`src/rtl/obj_tile_fetcher_if.sv`:
```
// Request, VRAM read port and pixel stream bundle for the OBJ tile fetcher.
// The fetcher uses the slave view. The requester, arbiter and pixel sink use the master view.
interface obj_tile_fetcher_if;
  // Span request
  logic        req_valid;
  logic        req_ready;
  logic [9:0]  req_objname;
  logic [2:0]  req_bgmode;
  logic        req_palettemode;
  logic        req_oam_mode;
  logic [6:0]  req_hsize;
  logic [5:0]  req_x;
  logic [5:0]  req_y;
  logic [6:0]  req_len;
  // VRAM arbiter port
  logic        vram_re;
  logic [14:0] vram_addr;
  logic        vram_gnt;
  logic [15:0] vram_rdata;
  // Pixel stream
  logic        pix_valid;
  logic        pix_ready;
  logic [7:0]  pix_idx;
  logic [5:0]  pix_x;
  logic        pix_last;
  logic        done;

  modport master (
    output req_valid, req_objname, req_bgmode, req_palettemode, req_oam_mode,
           req_hsize, req_x, req_y, req_len, vram_gnt, vram_rdata, pix_ready,
    input  req_ready, vram_re, vram_addr, pix_valid, pix_idx, pix_x, pix_last, done
  );

  modport slave (
    input  req_valid, req_objname, req_bgmode, req_palettemode, req_oam_mode,
           req_hsize, req_x, req_y, req_len, vram_gnt, vram_rdata, pix_ready,
    output req_ready, vram_re, vram_addr, pix_valid, pix_idx, pix_x, pix_last, done
  );
endinterface

```
`src/rtl/obj_tile_fetcher.sv`:
```
// OBJ tile fetcher: maps sprite pixels to OBJ VRAM byte addresses, fetches
// halfwords through the arbiter, and streams 4bpp/8bpp palette indices.
module obj_tile_fetcher (
  input logic              clock,
  input logic              reset,
  obj_tile_fetcher_if.slave bus
);

  typedef enum logic [1:0] {StIdle, StFetch, StWait, StEmit} state_e;

  // Tile base address. Bit 5 is dropped for 2D 8bpp, where tiles occupy name pairs.
  function automatic logic [14:0] calc_base(input logic [9:0] objname,
                                            input logic [2:0] bgmode,
                                            input logic       pm,
                                            input logic       oam);
    return {objname[9] | (bgmode >= 3'd3), objname[8:1], objname[0] & (~pm | oam), 5'b0};
  endfunction

  // Row pitch shift: log2 of sprite width in 1D mode, fixed 128 bytes in 2D mode
  function automatic logic [2:0] calc_rs(input logic oam, input logic [6:0] hsize);
    logic [2:0] rs;
    rs = 3'd0;
    if (!oam) begin
      rs = 3'd7;
    end else begin
      for (int i = 0; i < 7; i++) begin
        if (hsize[i]) rs = 3'(i);
      end
    end
    return rs;
  endfunction

  function automatic logic [14:0] calc_xoff(input logic pm, input logic [5:0] x);
    return pm ? {9'b0, x} : {10'b0, x[5:1]};
  endfunction

  function automatic logic [7:0] extract(input logic [15:0] hw, input logic a0,
                                         input logic pm, input logic x0);
    logic [7:0] b;
    b = a0 ? hw[15:8] : hw[7:0];
    return pm ? b : {4'b0, (x0 ? b[7:4] : b[3:0])};
  endfunction

  state_e      state_q, state_d;
  logic [14:0] row_q, row_d;         // base + row offset of the active span
  logic        pm_q, pm_d;
  logic [5:0]  x_q, x_d;
  logic [6:0]  rem_q, rem_d;
  logic [14:0] addr_q, addr_d;       // byte address of the current pixel
  logic [15:0] buf_q, buf_d;
  logic [13:0] tag_q, tag_d;
  logic        bvalid_q, bvalid_d;
  logic        req_ready_q, req_ready_d;
  logic        vram_re_q, vram_re_d;
  logic [14:0] vram_addr_q, vram_addr_d;
  logic        pix_valid_q, pix_valid_d;
  logic [7:0]  pix_idx_q, pix_idx_d;
  logic [5:0]  pix_x_q, pix_x_d;
  logic        pix_last_q, pix_last_d;
  logic        done_q, done_d;

  logic [14:0] req_row, req_addr, addr_nxt;
  logic [5:0]  x_nxt;
  logic [6:0]  rem_nxt;

  assign req_row  = calc_base(bus.req_objname, bus.req_bgmode, bus.req_palettemode,
                              bus.req_oam_mode)
                  + ({9'b0, bus.req_y} << calc_rs(bus.req_oam_mode, bus.req_hsize));
  assign req_addr = req_row + calc_xoff(bus.req_palettemode, bus.req_x);
  assign x_nxt    = x_q + 6'd1;
  assign addr_nxt = row_q + calc_xoff(pm_q, x_nxt);
  assign rem_nxt  = rem_q - 7'd1;

  // Next-state and registered-output logic for the span FSM
  always_comb begin
    state_d     = state_q;
    row_d       = row_q;
    pm_d        = pm_q;
    x_d         = x_q;
    rem_d       = rem_q;
    addr_d      = addr_q;
    buf_d       = buf_q;
    tag_d       = tag_q;
    bvalid_d    = bvalid_q;
    req_ready_d = req_ready_q;
    vram_re_d   = vram_re_q;
    vram_addr_d = vram_addr_q;
    pix_valid_d = pix_valid_q;
    pix_idx_d   = pix_idx_q;
    pix_x_d     = pix_x_q;
    pix_last_d  = pix_last_q;
    done_d      = 1'b0;
    unique case (state_q)
      StIdle: begin
        if (bus.req_valid && req_ready_q) begin
          row_d    = req_row;
          pm_d     = bus.req_palettemode;
          x_d      = bus.req_x;
          rem_d    = bus.req_len;
          addr_d   = req_addr;
          bvalid_d = 1'b0;
          if (bus.req_len == 7'd0) begin
            done_d = 1'b1;
          end else begin
            state_d     = StFetch;
            req_ready_d = 1'b0;
            vram_re_d   = 1'b1;
            vram_addr_d = req_addr;
          end
        end
      end
      StFetch: begin
        if (bus.vram_gnt) begin
          state_d   = StWait;
          vram_re_d = 1'b0;
        end
      end
      StWait: begin
        buf_d       = bus.vram_rdata;
        tag_d       = addr_q[14:1];
        bvalid_d    = 1'b1;
        state_d     = StEmit;
        pix_valid_d = 1'b1;
        pix_idx_d   = extract(bus.vram_rdata, addr_q[0], pm_q, x_q[0]);
        pix_x_d     = x_q;
        pix_last_d  = (rem_q == 7'd1);
      end
      StEmit: begin
        if (bus.pix_ready) begin
          x_d    = x_nxt;
          rem_d  = rem_nxt;
          addr_d = addr_nxt;
          if (rem_q == 7'd1) begin
            state_d     = StIdle;
            pix_valid_d = 1'b0;
            pix_last_d  = 1'b0;
            req_ready_d = 1'b1;
            done_d      = 1'b1;
          end else if (bvalid_q && (addr_nxt[14:1] == tag_q)) begin
            pix_idx_d  = extract(buf_q, addr_nxt[0], pm_q, x_nxt[0]);
            pix_x_d    = x_nxt;
            pix_last_d = (rem_nxt == 7'd1);
          end else begin
            state_d     = StFetch;
            pix_valid_d = 1'b0;
            pix_last_d  = 1'b0;
            vram_re_d   = 1'b1;
            vram_addr_d = addr_nxt;
          end
        end
      end
      default: state_d = StIdle;
    endcase
  end

  // State and output registers with synchronous reset
  always_ff @(posedge clock) begin
    if (reset) begin
      state_q     <= StIdle;
      row_q       <= '0;
      pm_q        <= 1'b0;
      x_q         <= '0;
      rem_q       <= '0;
      addr_q      <= '0;
      buf_q       <= '0;
      tag_q       <= '0;
      bvalid_q    <= 1'b0;
      req_ready_q <= 1'b1;
      vram_re_q   <= 1'b0;
      vram_addr_q <= '0;
      pix_valid_q <= 1'b0;
      pix_idx_q   <= '0;
      pix_x_q     <= '0;
      pix_last_q  <= 1'b0;
      done_q      <= 1'b0;
    end else begin
      state_q     <= state_d;
      row_q       <= row_d;
      pm_q        <= pm_d;
      x_q         <= x_d;
      rem_q       <= rem_d;
      addr_q      <= addr_d;
      buf_q       <= buf_d;
      tag_q       <= tag_d;
      bvalid_q    <= bvalid_d;
      req_ready_q <= req_ready_d;
      vram_re_q   <= vram_re_d;
      vram_addr_q <= vram_addr_d;
      pix_valid_q <= pix_valid_d;
      pix_idx_q   <= pix_idx_d;
      pix_x_q     <= pix_x_d;
      pix_last_q  <= pix_last_d;
      done_q      <= done_d;
    end
  end

  assign bus.req_ready = req_ready_q;
  assign bus.vram_re   = vram_re_q;
  assign bus.vram_addr = vram_addr_q;
  assign bus.pix_valid = pix_valid_q;
  assign bus.pix_idx   = pix_idx_q;
  assign bus.pix_x     = pix_x_q;
  assign bus.pix_last  = pix_last_q;
  assign bus.done      = done_q;

endmodule

```
`src/flat_wrapper.sv`:
```
// flat-port wrapper written by rule: the top's interface ports become plain ports
module obj_tile_fetcher_flat 
  (clock, reset, bus_req_valid, bus_req_objname, bus_req_bgmode, bus_req_palettemode, bus_req_oam_mode, bus_req_hsize, bus_req_x, bus_req_y, bus_req_len, bus_vram_gnt, bus_vram_rdata, bus_pix_ready, bus_req_ready, bus_vram_re, bus_vram_addr, bus_pix_valid, bus_pix_idx, bus_pix_x, bus_pix_last, bus_done);
  obj_tile_fetcher_if bus_i ();
  input logic clock;
  input logic reset;
  input wire logic [$bits(bus_i.req_valid)-1:0] bus_req_valid;
  input wire logic [$bits(bus_i.req_objname)-1:0] bus_req_objname;
  input wire logic [$bits(bus_i.req_bgmode)-1:0] bus_req_bgmode;
  input wire logic [$bits(bus_i.req_palettemode)-1:0] bus_req_palettemode;
  input wire logic [$bits(bus_i.req_oam_mode)-1:0] bus_req_oam_mode;
  input wire logic [$bits(bus_i.req_hsize)-1:0] bus_req_hsize;
  input wire logic [$bits(bus_i.req_x)-1:0] bus_req_x;
  input wire logic [$bits(bus_i.req_y)-1:0] bus_req_y;
  input wire logic [$bits(bus_i.req_len)-1:0] bus_req_len;
  input wire logic [$bits(bus_i.vram_gnt)-1:0] bus_vram_gnt;
  input wire logic [$bits(bus_i.vram_rdata)-1:0] bus_vram_rdata;
  input wire logic [$bits(bus_i.pix_ready)-1:0] bus_pix_ready;
  output wire logic [$bits(bus_i.req_ready)-1:0] bus_req_ready;
  output wire logic [$bits(bus_i.vram_re)-1:0] bus_vram_re;
  output wire logic [$bits(bus_i.vram_addr)-1:0] bus_vram_addr;
  output wire logic [$bits(bus_i.pix_valid)-1:0] bus_pix_valid;
  output wire logic [$bits(bus_i.pix_idx)-1:0] bus_pix_idx;
  output wire logic [$bits(bus_i.pix_x)-1:0] bus_pix_x;
  output wire logic [$bits(bus_i.pix_last)-1:0] bus_pix_last;
  output wire logic [$bits(bus_i.done)-1:0] bus_done;
  assign bus_i.req_valid = bus_req_valid;
  assign bus_i.req_objname = bus_req_objname;
  assign bus_i.req_bgmode = bus_req_bgmode;
  assign bus_i.req_palettemode = bus_req_palettemode;
  assign bus_i.req_oam_mode = bus_req_oam_mode;
  assign bus_i.req_hsize = bus_req_hsize;
  assign bus_i.req_x = bus_req_x;
  assign bus_i.req_y = bus_req_y;
  assign bus_i.req_len = bus_req_len;
  assign bus_i.vram_gnt = bus_vram_gnt;
  assign bus_i.vram_rdata = bus_vram_rdata;
  assign bus_i.pix_ready = bus_pix_ready;
  assign bus_req_ready = bus_i.req_ready;
  assign bus_vram_re = bus_i.vram_re;
  assign bus_vram_addr = bus_i.vram_addr;
  assign bus_pix_valid = bus_i.pix_valid;
  assign bus_pix_idx = bus_i.pix_idx;
  assign bus_pix_x = bus_i.pix_x;
  assign bus_pix_last = bus_i.pix_last;
  assign bus_done = bus_i.done;
  obj_tile_fetcher u_core (.clock(clock), .reset(reset), .bus(bus_i));
endmodule
```
`config.mk`:
```
export PLATFORM = ihp-sg13g2
export DESIGN_NAME = obj_tile_fetcher_flat
export DESIGN_NICKNAME = d
export VERILOG_FILES = /design/src/rtl/obj_tile_fetcher_if.sv /design/src/rtl/obj_tile_fetcher.sv /design/src/flat_wrapper.sv
export SDC_FILE = /design/constraint.sdc
export NUM_CORES = 1
export LEC_CHECK = 0
export ABC_AREA = 0
export BUFFER_PORTS_ARGS = -buffer_cell sg13g2_buf_2
export CAP_MARGIN = 40
export CORE_ASPECT_RATIO = 0.7
export CORE_UTILIZATION = 45
export CTS_BUF_LIST = sg13g2_buf_2
export DETAILED_ROUTE_END_ITERATION = 12
export GPL_TIMING_DRIVEN = 0
export PLACE_DENSITY_LB_ADDON = 0.25
export SYNTH_ARGS = -nofsm -noshare
export SYNTH_HDL_FRONTEND = slang
export SYNTH_SLANG_ARGS = --single-unit
```
`constraint.sdc`:
```
create_clock -name clock -period 2.59 [get_ports clock]
set_input_delay 0.6475 -clock clock [delete_from_list [all_inputs] [get_ports clock]]
set_output_delay 0.6475 -clock clock [all_outputs]
set_load 0.01 [all_outputs]
```
; ---- Word level (Yosys, flattened, before mapping)
; Index checks and enable logic that the tools add are counted.
[classes]
eq_ne = 15
muxes = 72
n_reduce_logical = 18
shifts = 1
n_bitwise = 4
magnitude_cmp = 1
n_addsub = 5
[ops]
columns = operator, n
row1 = 15-bit two-way mux, 7
row2 = 15-bit one-hot mux with 2 select lines, 2
row3 = 8-bit two-way mux, 7
row4 = 15-bit adder, 3
row5 = 6-bit two-way mux, 7
row6 = 6-bit one-hot mux with 2 select lines, 2
row7 = 1-bit two-way mux, 22
row8 = 2-bit two-way mux, 8
row9 = 8-bit one-hot mux with 2 select lines, 1
row10 = 6-bit by 3-bit left shift with 15-bit output, 1
row11 = 14-bit equality test, 1
row12 = "7-bit by 1-bit equality test with 1-bit output, second input constant", 2
row13 = 7-bit two-way mux, 2
row14 = 7-bit one-hot mux with 2 select lines, 1
row15 = 3-bit two-way mux, 4
row16 = "2-bit != test, second input constant", 5
row17 = 1-bit one-hot mux with 2 select lines, 5
row18 = 5-bit AND reduction, 2
row19 = 4-bit two-way mux, 2
row20 = 2-bit one-hot mux with 4 select lines, 1
row21 = 7-bit logical NOT, 1
row22 = 7-bit AND reduction, 1
row23 = "7-bit by 1-bit subtractor with 7-bit output, second input constant", 1
row24 = "6-bit by 1-bit adder with 6-bit output, second input constant", 1
row25 = 17 further kinds, 27
[totals]
register_bits = 111
word_cells = 133
in_bits = 62
output_inout_bits = 34

; ---- Depth between registers and ports, before layout
[depth]
word_depth = 13
mapped_depth = 19
depth_no_buf = 13

; ---- Least setup slack after synthesis
; Ideal clock, no wire load.
[synth_path]
kind = input to register
start = input bus_req_hsize[4]
end = register u_core.vram_addr_q[14] (netlist: u_core.bus.vram_addr[14])
path_buffers = 2
arrival_time_ps = 2617
t_required_ps = 2473
setup_time_ps = 117
path_stages = 15
setup_slack_ps = -144
cell_sequence = nor2_1 -> a221oi_1 -> buf_1 -> mux2_1 -> a21o_1 -> a21oi_1 -> xnor2_1 -> mux2_1 -> mux2_1 -> nor4_2 -> and2_1 -> buf_1 -> nand3_1 -> a221oi_1 -> a21o_1
[synth_between]
elab_chain_len = 10
[synth_rtl]
columns = item, line
row1 = from (decl), flat_wrapper.sv:12  ; input wire logic [$bits(bus_i.req_hsize)-1:0] bus_req_hsize;
row2 = 3-bit two-way mux (3 in series), obj_tile_fetcher.sv:27  ; if (hsize[i]) rs = 3'(i);
row3 = 3-bit two-way mux, obj_tile_fetcher.sv:23  ; if (!oam) begin
row4 = 6-bit by 3-bit left shift with 15-bit output, obj_tile_fetcher.sv:68  ; + ({9'b0, bus.req_y} << calc_rs(bus.req_oam_mode, bus.req_hsize));
row5 = 15-bit adder, obj_tile_fetcher.sv:68
row6 = 15-bit adder, obj_tile_fetcher.sv:69  ; assign req_addr = req_row + calc_xoff(bus.req_palettemode, bus.req_x);
row7 = 15-bit two-way mux, obj_tile_fetcher.sv:102  ; if (bus.req_len == 7'd0) begin
row8 = 15-bit two-way mux, obj_tile_fetcher.sv:95  ; if (bus.req_valid && req_ready_q) begin
row9 = 15-bit one-hot mux with 2 select lines, obj_tile_fetcher.sv:93  ; unique case (state_q)
row10 = to (signal assigned), obj_tile_fetcher.sv:188  ; vram_addr_q <= vram_addr_d;
row11 = to (decl), obj_tile_fetcher.sv:55  ; logic [14:0] vram_addr_q, vram_addr_d;
; No other way between the ends. The select of a mux whose other input is x is not followed.
; A chain may end at the register's enable or synchronous reset.

; ---- Worst setup path after layout
[layout_path]
start = register u_core.x_q[1]
end = register u_core.vram_addr_q[13] (netlist: u_core.bus.vram_addr[13])
[layout_between]
elab_chain_len = 7
word_cells_on_any_way = 11
classes_between = 2 x add/sub / 2 x eq/ne / 5 x mux / 2 x reduce/logical
[layout_rtl]
columns = item, line
row1 = from (decl), obj_tile_fetcher.sv:47  ; logic [5:0] x_q, x_d;
row2 = from (signal assigned), obj_tile_fetcher.sv:162  ; x_q <= '0;
row3 = from (signal assigned), obj_tile_fetcher.sv:180  ; x_q <= x_d;
row4 = 6-bit by 1-bit adder with 6-bit output *, obj_tile_fetcher.sv:70  ; assign x_nxt = x_q + 6'd1;
row5 = 6-bit two-way mux *, obj_tile_fetcher.sv:34  ; return pm ? {9'b0, x} : {10'b0, x[5:1]};
row6 = 15-bit adder *, obj_tile_fetcher.sv:71  ; assign addr_nxt = row_q + calc_xoff(pm_q, x_nxt);
row7 = 14-bit equality test or 15-bit two-way mux (tied branches), obj_tile_fetcher.sv:139  ; end else if (bvalid_q && (addr_nxt[14:1] == tag_q)) begin
row8 = 1-bit logical AND or 15-bit two-way mux (tied branches), "obj_tile_fetcher.sv:139, obj_tile_fetcher.sv:133"
row9 = 2-bit != test (no line) or 15-bit two-way mux (tied branches), --
row10 = 6-bit AND reduction (no line) or 15-bit one-hot mux with 2 select lines (tied branches), --
; Mark *: on every way between the ends. The rest lies on a longest branch, timed or not. The select of a mux whose other input is x is not followed.

==> impl_summary.txt <==
----------------------------------------------------
[STA]
  Share of the clock period used by the worst path after layout ... 111.1%
  Final hold viol count ... 0
  Maximum clock rate ... between 300 and 400 MHz
  Number of max-fanout violations in the final report ... 1
  Final setup skew ... ~0.018 ns
  Fin Setup TNS ... -7.669 ns
  Final Max Slew Viols ... 0
  Normalized max-slew margin ... 74.63%
  Slack of the critical path ... -0.2870 ns
  Finish-stage setup viols ... 37
  Transition time at the pin with the least slew margin ... 0.6361 ns
  Setup repair after global routing missed its margin ... true
  Final period demand of the worst path ... between 2 and 3 ns

[Floorplanning]
  Core Rows ... 40
  DIE AREA ... ~50000 um2
  I/O pin cnt ... 96
  Floorplan Core Area ... between 30000 and 40000 um2
  Die Y ... around 190 um
  Die Width ... about 260 um
  Tap cell count ... 0
  Initial cell density of the core ... between 40 and 50%

[Run status]
  Run status ... finished, violations left
  Violations in the final reports ... max-fanout violations, negative setup slack

[Routing]
  Detailed-router iteration count before antenna repair ... 5
  Metal3 wire length ... 21960 um
  Routed WL ... roughly 45000 um
  DR DRC count ... 0
  Antenna-violating nets left ... 0
  Wirelength per Cell ... 29.53 um
  Vias after detailed routing ... about 9500
  Amount of wire on Metal4 after detailed routing ... approximately 2800 um
  Wire length on Metal2 ... between 15000 and 20000 um
  Count of routing violations after the opening detailed-route iteration ... 550
  Highest routing layer actually used ... Metal5
  Ratio of routed vias to standard cells ... approximately 6.2

[Final layout]
  Area Growth Syn to Fin ... 25.96%
  Share of post-route cells with drive strength above 1 ... between 15 and 20%
  Cell area after layout ... just under 20000 um2
  Number of antenna diodes ... 0
  Utilization after layout ... about 58%
  NumNets Final ... 1580

[Power]
  P_leak ... 0.9595 uW
  Total power per unit cell area ... around 250 nW/um2
  Highest ir drop seen on vdd ... about 7.5 mV
  Total power ... 4939 uW

[Global route]
  Pin count of the biggest net entering global routing ... 17
  Wire length of the first global-routing pass ... about 65000 um
  Number of antenna violations at the first check in global routing ... 0
  Global-route congestion overflow total ... 0
  Via count of the first global-routing pass ... ~9300
  Overall fraction of global-route tracks in use ... 11.71%

[Critical path]
  Largest fanout on the critical path ... 8
  Worst endpoint data arrival time ... between 3 and 4 ns
  Worst Reg-to-Reg Cells ... 22
  CP max stage cell ... dfrbpq_1
  Worst flop-to-flop path startpoint ... u_core.x_q[1]$_SDFFE_PP0P_
  Kind of launch point of the worst setup path ... flop
  Capture point of the worst reg-to-reg path ... u_core.bus.vram_addr[13]$_SDFFE_PP0P_
  Slack of the worst reg-to-reg path ... -0.29 ns
  WS Path Type ... reg -> reg
  Worst Path Required ... 2.83 ns
  Delay of the slowest critical-path stage ... 0.21 ns
  Crit-path cells ... buf_8, nand4_1, buf_2, mux2_1, buf_2, nor4_2, a221oi_1, o21ai_1, nand4_1, buf_4, buf_8, buf_1, nor3_1, nor3_2, or3_1, or2_1, o21ai_1, buf_8, buf_16, buf_16, mux2_1, o21ai_1
  Worst setup EP type ... flop

[Yosys]
  Synthesized netlist cell count ... around 1100
  Main combinational cell family by area after synthesis ... simple AND/OR/NAND/NOR gates
  Fraction of the mapped netlist area in compound gates ... between 10% and 20%
  Mean area per synthesized cell ... 13.56 um2
  Leading cell types by total area after synthesis ... dfrbpq_1, a21oi_1, nand2_1
  Fraction of the yosys area taken by sequential cells ... 35.12%
  Top cells by instance count after synthesis ... nand2_1, a21oi_1, nor2_1, dfrbpq_1, o21ai_1
  Most frequent cell after synthesis ... nand2_1
  Xor and xnor fraction of the mapped netlist area ... approximately 5.4%
  Warning count from the yosys run ... 1
  Fraction of post-synthesis cell area in the top cell type by area ... between 30% and 40%
  Top cell type by total area after synthesis ... dfrbpq_1
  Simple-Gate Fraction of Synth Area ... 29.71%
  Library cells used by synthesis ... 40
  Area of the mapped netlist ... ~15000 um2
  Main synth FF type ... dfrbpq_1
  Portion of netlist area occupied by mux cells ... under 10%
  Seq cells post-synth ... approximately 110

[Hold path]
  Number of stages on the worst hold path ... 2
  Worst hold path class ... reg -> reg
  Critical hold path startpoint ... u_core.addr_q[9]$_SDFFE_PP0P_
  Terminating pin of the worst hold path ... u_core.tag_q[8]$_SDFFE_PP0P_

[Place]
  HPWL after DPL ... 34560 um
  Placer congestion estimate ... 0.5136
  Cell area reported after detailed placement ... about 18000 um2
  Number of buffer cells added on primary ports ... 86

[CTS]
  Clk sink count ... 111
  Number of H-tree levels ... 4
  Clock Pin Slew Worst Setup and Hold Paths ... around 0.090 ns
  Worst skew pair latency ... approximately 0.38 ns
  Buffer levels on the longest clock path ... 2
  Root Buffer ... buf_2
  TritonCTS clock tree ... done
  Total clock buffers created by CTS ... 17

[Run]
  Number of max-cap violations ... 0

----------------------------------------------------
[flip-flops by register name (all words and copies together), names as in the netlist]
| signal | flops |
|---|---|
| u_core.bus.pix_last | 1 |
| u_core.pm_q | 1 |
| u_core.bus.req_ready | 1 |
| u_core.addr_q | 15 |
| u_core.bus.pix_idx | 8 |
| u_core.bus.vram_re | 1 |
| u_core.rem_q | 7 |
| u_core.tag_q | 14 |
| u_core.buf_q | 16 |
| u_core.state_q | 2 |
| u_core.bvalid_q | 1 |
| u_core.bus.pix_valid | 1 |
| u_core.x_q | 6 |
| u_core.bus.vram_addr | 15 |
| u_core.bus.done | 1 |
| u_core.bus.pix_x | 6 |
| u_core.row_q | 15 |
[layout by cell type (no fill, tap or decap), drive strengths merged, types with 38 or more instances in the layout]
cell	n
nor2	118
buf	368
tiehi	111
dfrbpq	111
xnor2	45
nand2b	38
a21oi	129
nand2	147
nor3	59
o21ai	74
[cell families (layout without fill, tap and decap cells)]
group / count (synthesis) / in the layout
simple gates: 532 / 532
buf+inv: 136 / 401
compound gates: 273 / 273
flops: 111 / 111
xor+xnor: 58 / 58
other cells: 1 / 111
mux: 31 / 31
[critical path, delay by kind of cell (launching register included)]
| kind | cells | cell delay (ns) |
|---|---|---|
| muxes | 2 | 0.28 |
| DFF | 1 | 0.21 |
| AOI/OAI and AO/OA | 4 | 0.36 |
| and+or+nand+nor | 7 | 1.05 |
| buffers and inverters | 9 | 0.84 |
[where the power goes]
part / switching, uW / total, uW / internal [uW]
Clock: 382 / 514 / 131
Combinational: 991 / 1790 / 801
Sequential: 78.5 / 2630 / 2550
Total: 1450 / 4940 / 3490
[final cells by class]
type                       instances  area, um2
fill                            1941      13950
multi-input combinational        894       9174
sequential                       111       5440
timing repair buffer             257       2705
buffer                            94       1043
tie                              111      805.6
inverter                          32      179.6
clock buffer                      17      154.2
clock inverter                     1      5.443
[per-layer routing]
layer / GRT usage [%] / vias up
Metal5: 0.02138 / -
Metal2: 25.33 / 4335
Metal1: - / 4666
Metal3: 21.36 / 452
Metal4: 0.4175 / 22
[timing repair]
action                     CTS  global route
setup buffers               86            38
pin swaps                   74            45
hold buffers                 0             0
setup endpoints to repair   42            46
resized for setup           90            58
[metrics by stage]
step | instances | hold WS, ns | worst slack, ns
2_1_floorplan | 1252 | 0.2728 | -0.1051
3_3_place_gp | 1338 | 0.2788 | -0.5759
3_5_place_dp | 1398 | 0.2827 | -0.8898
4_1_cts | 1486 | 0.3064 | -0.2168
5_1_grt | 1517 | 0.3274 | -0.4109
6_report | 1517 | 0.3091 | -0.2870
[worst max path at each step]
stage | from | endpoint
after CTS | u_core.x_q[1]$_SDFFE_PP0P_ | u_core.bus.pix_idx[4]$_SDFFE_PP0P_
final | u_core.x_q[1]$_SDFFE_PP0P_ | u_core.bus.vram_addr[13]$_SDFFE_PP0P_
after detailed placement | u_core.x_q[0]$_SDFFE_PP0P_ | u_core.bus.pix_x[1]$_SDFFE_PP0P_
after floorplan | bus_req_hsize[3] | u_core.addr_q[13]$_SDFFE_PP0P_
after global placement | bus_req_hsize[5] | u_core.bus.vram_addr[14]$_SDFFE_PP0P_
after global routing | u_core.x_q[1]$_SDFFE_PP0P_ | u_core.bus.pix_idx[4]$_SDFFE_PP0P_
Note: power is estimated with default switching activity, not from simulation.
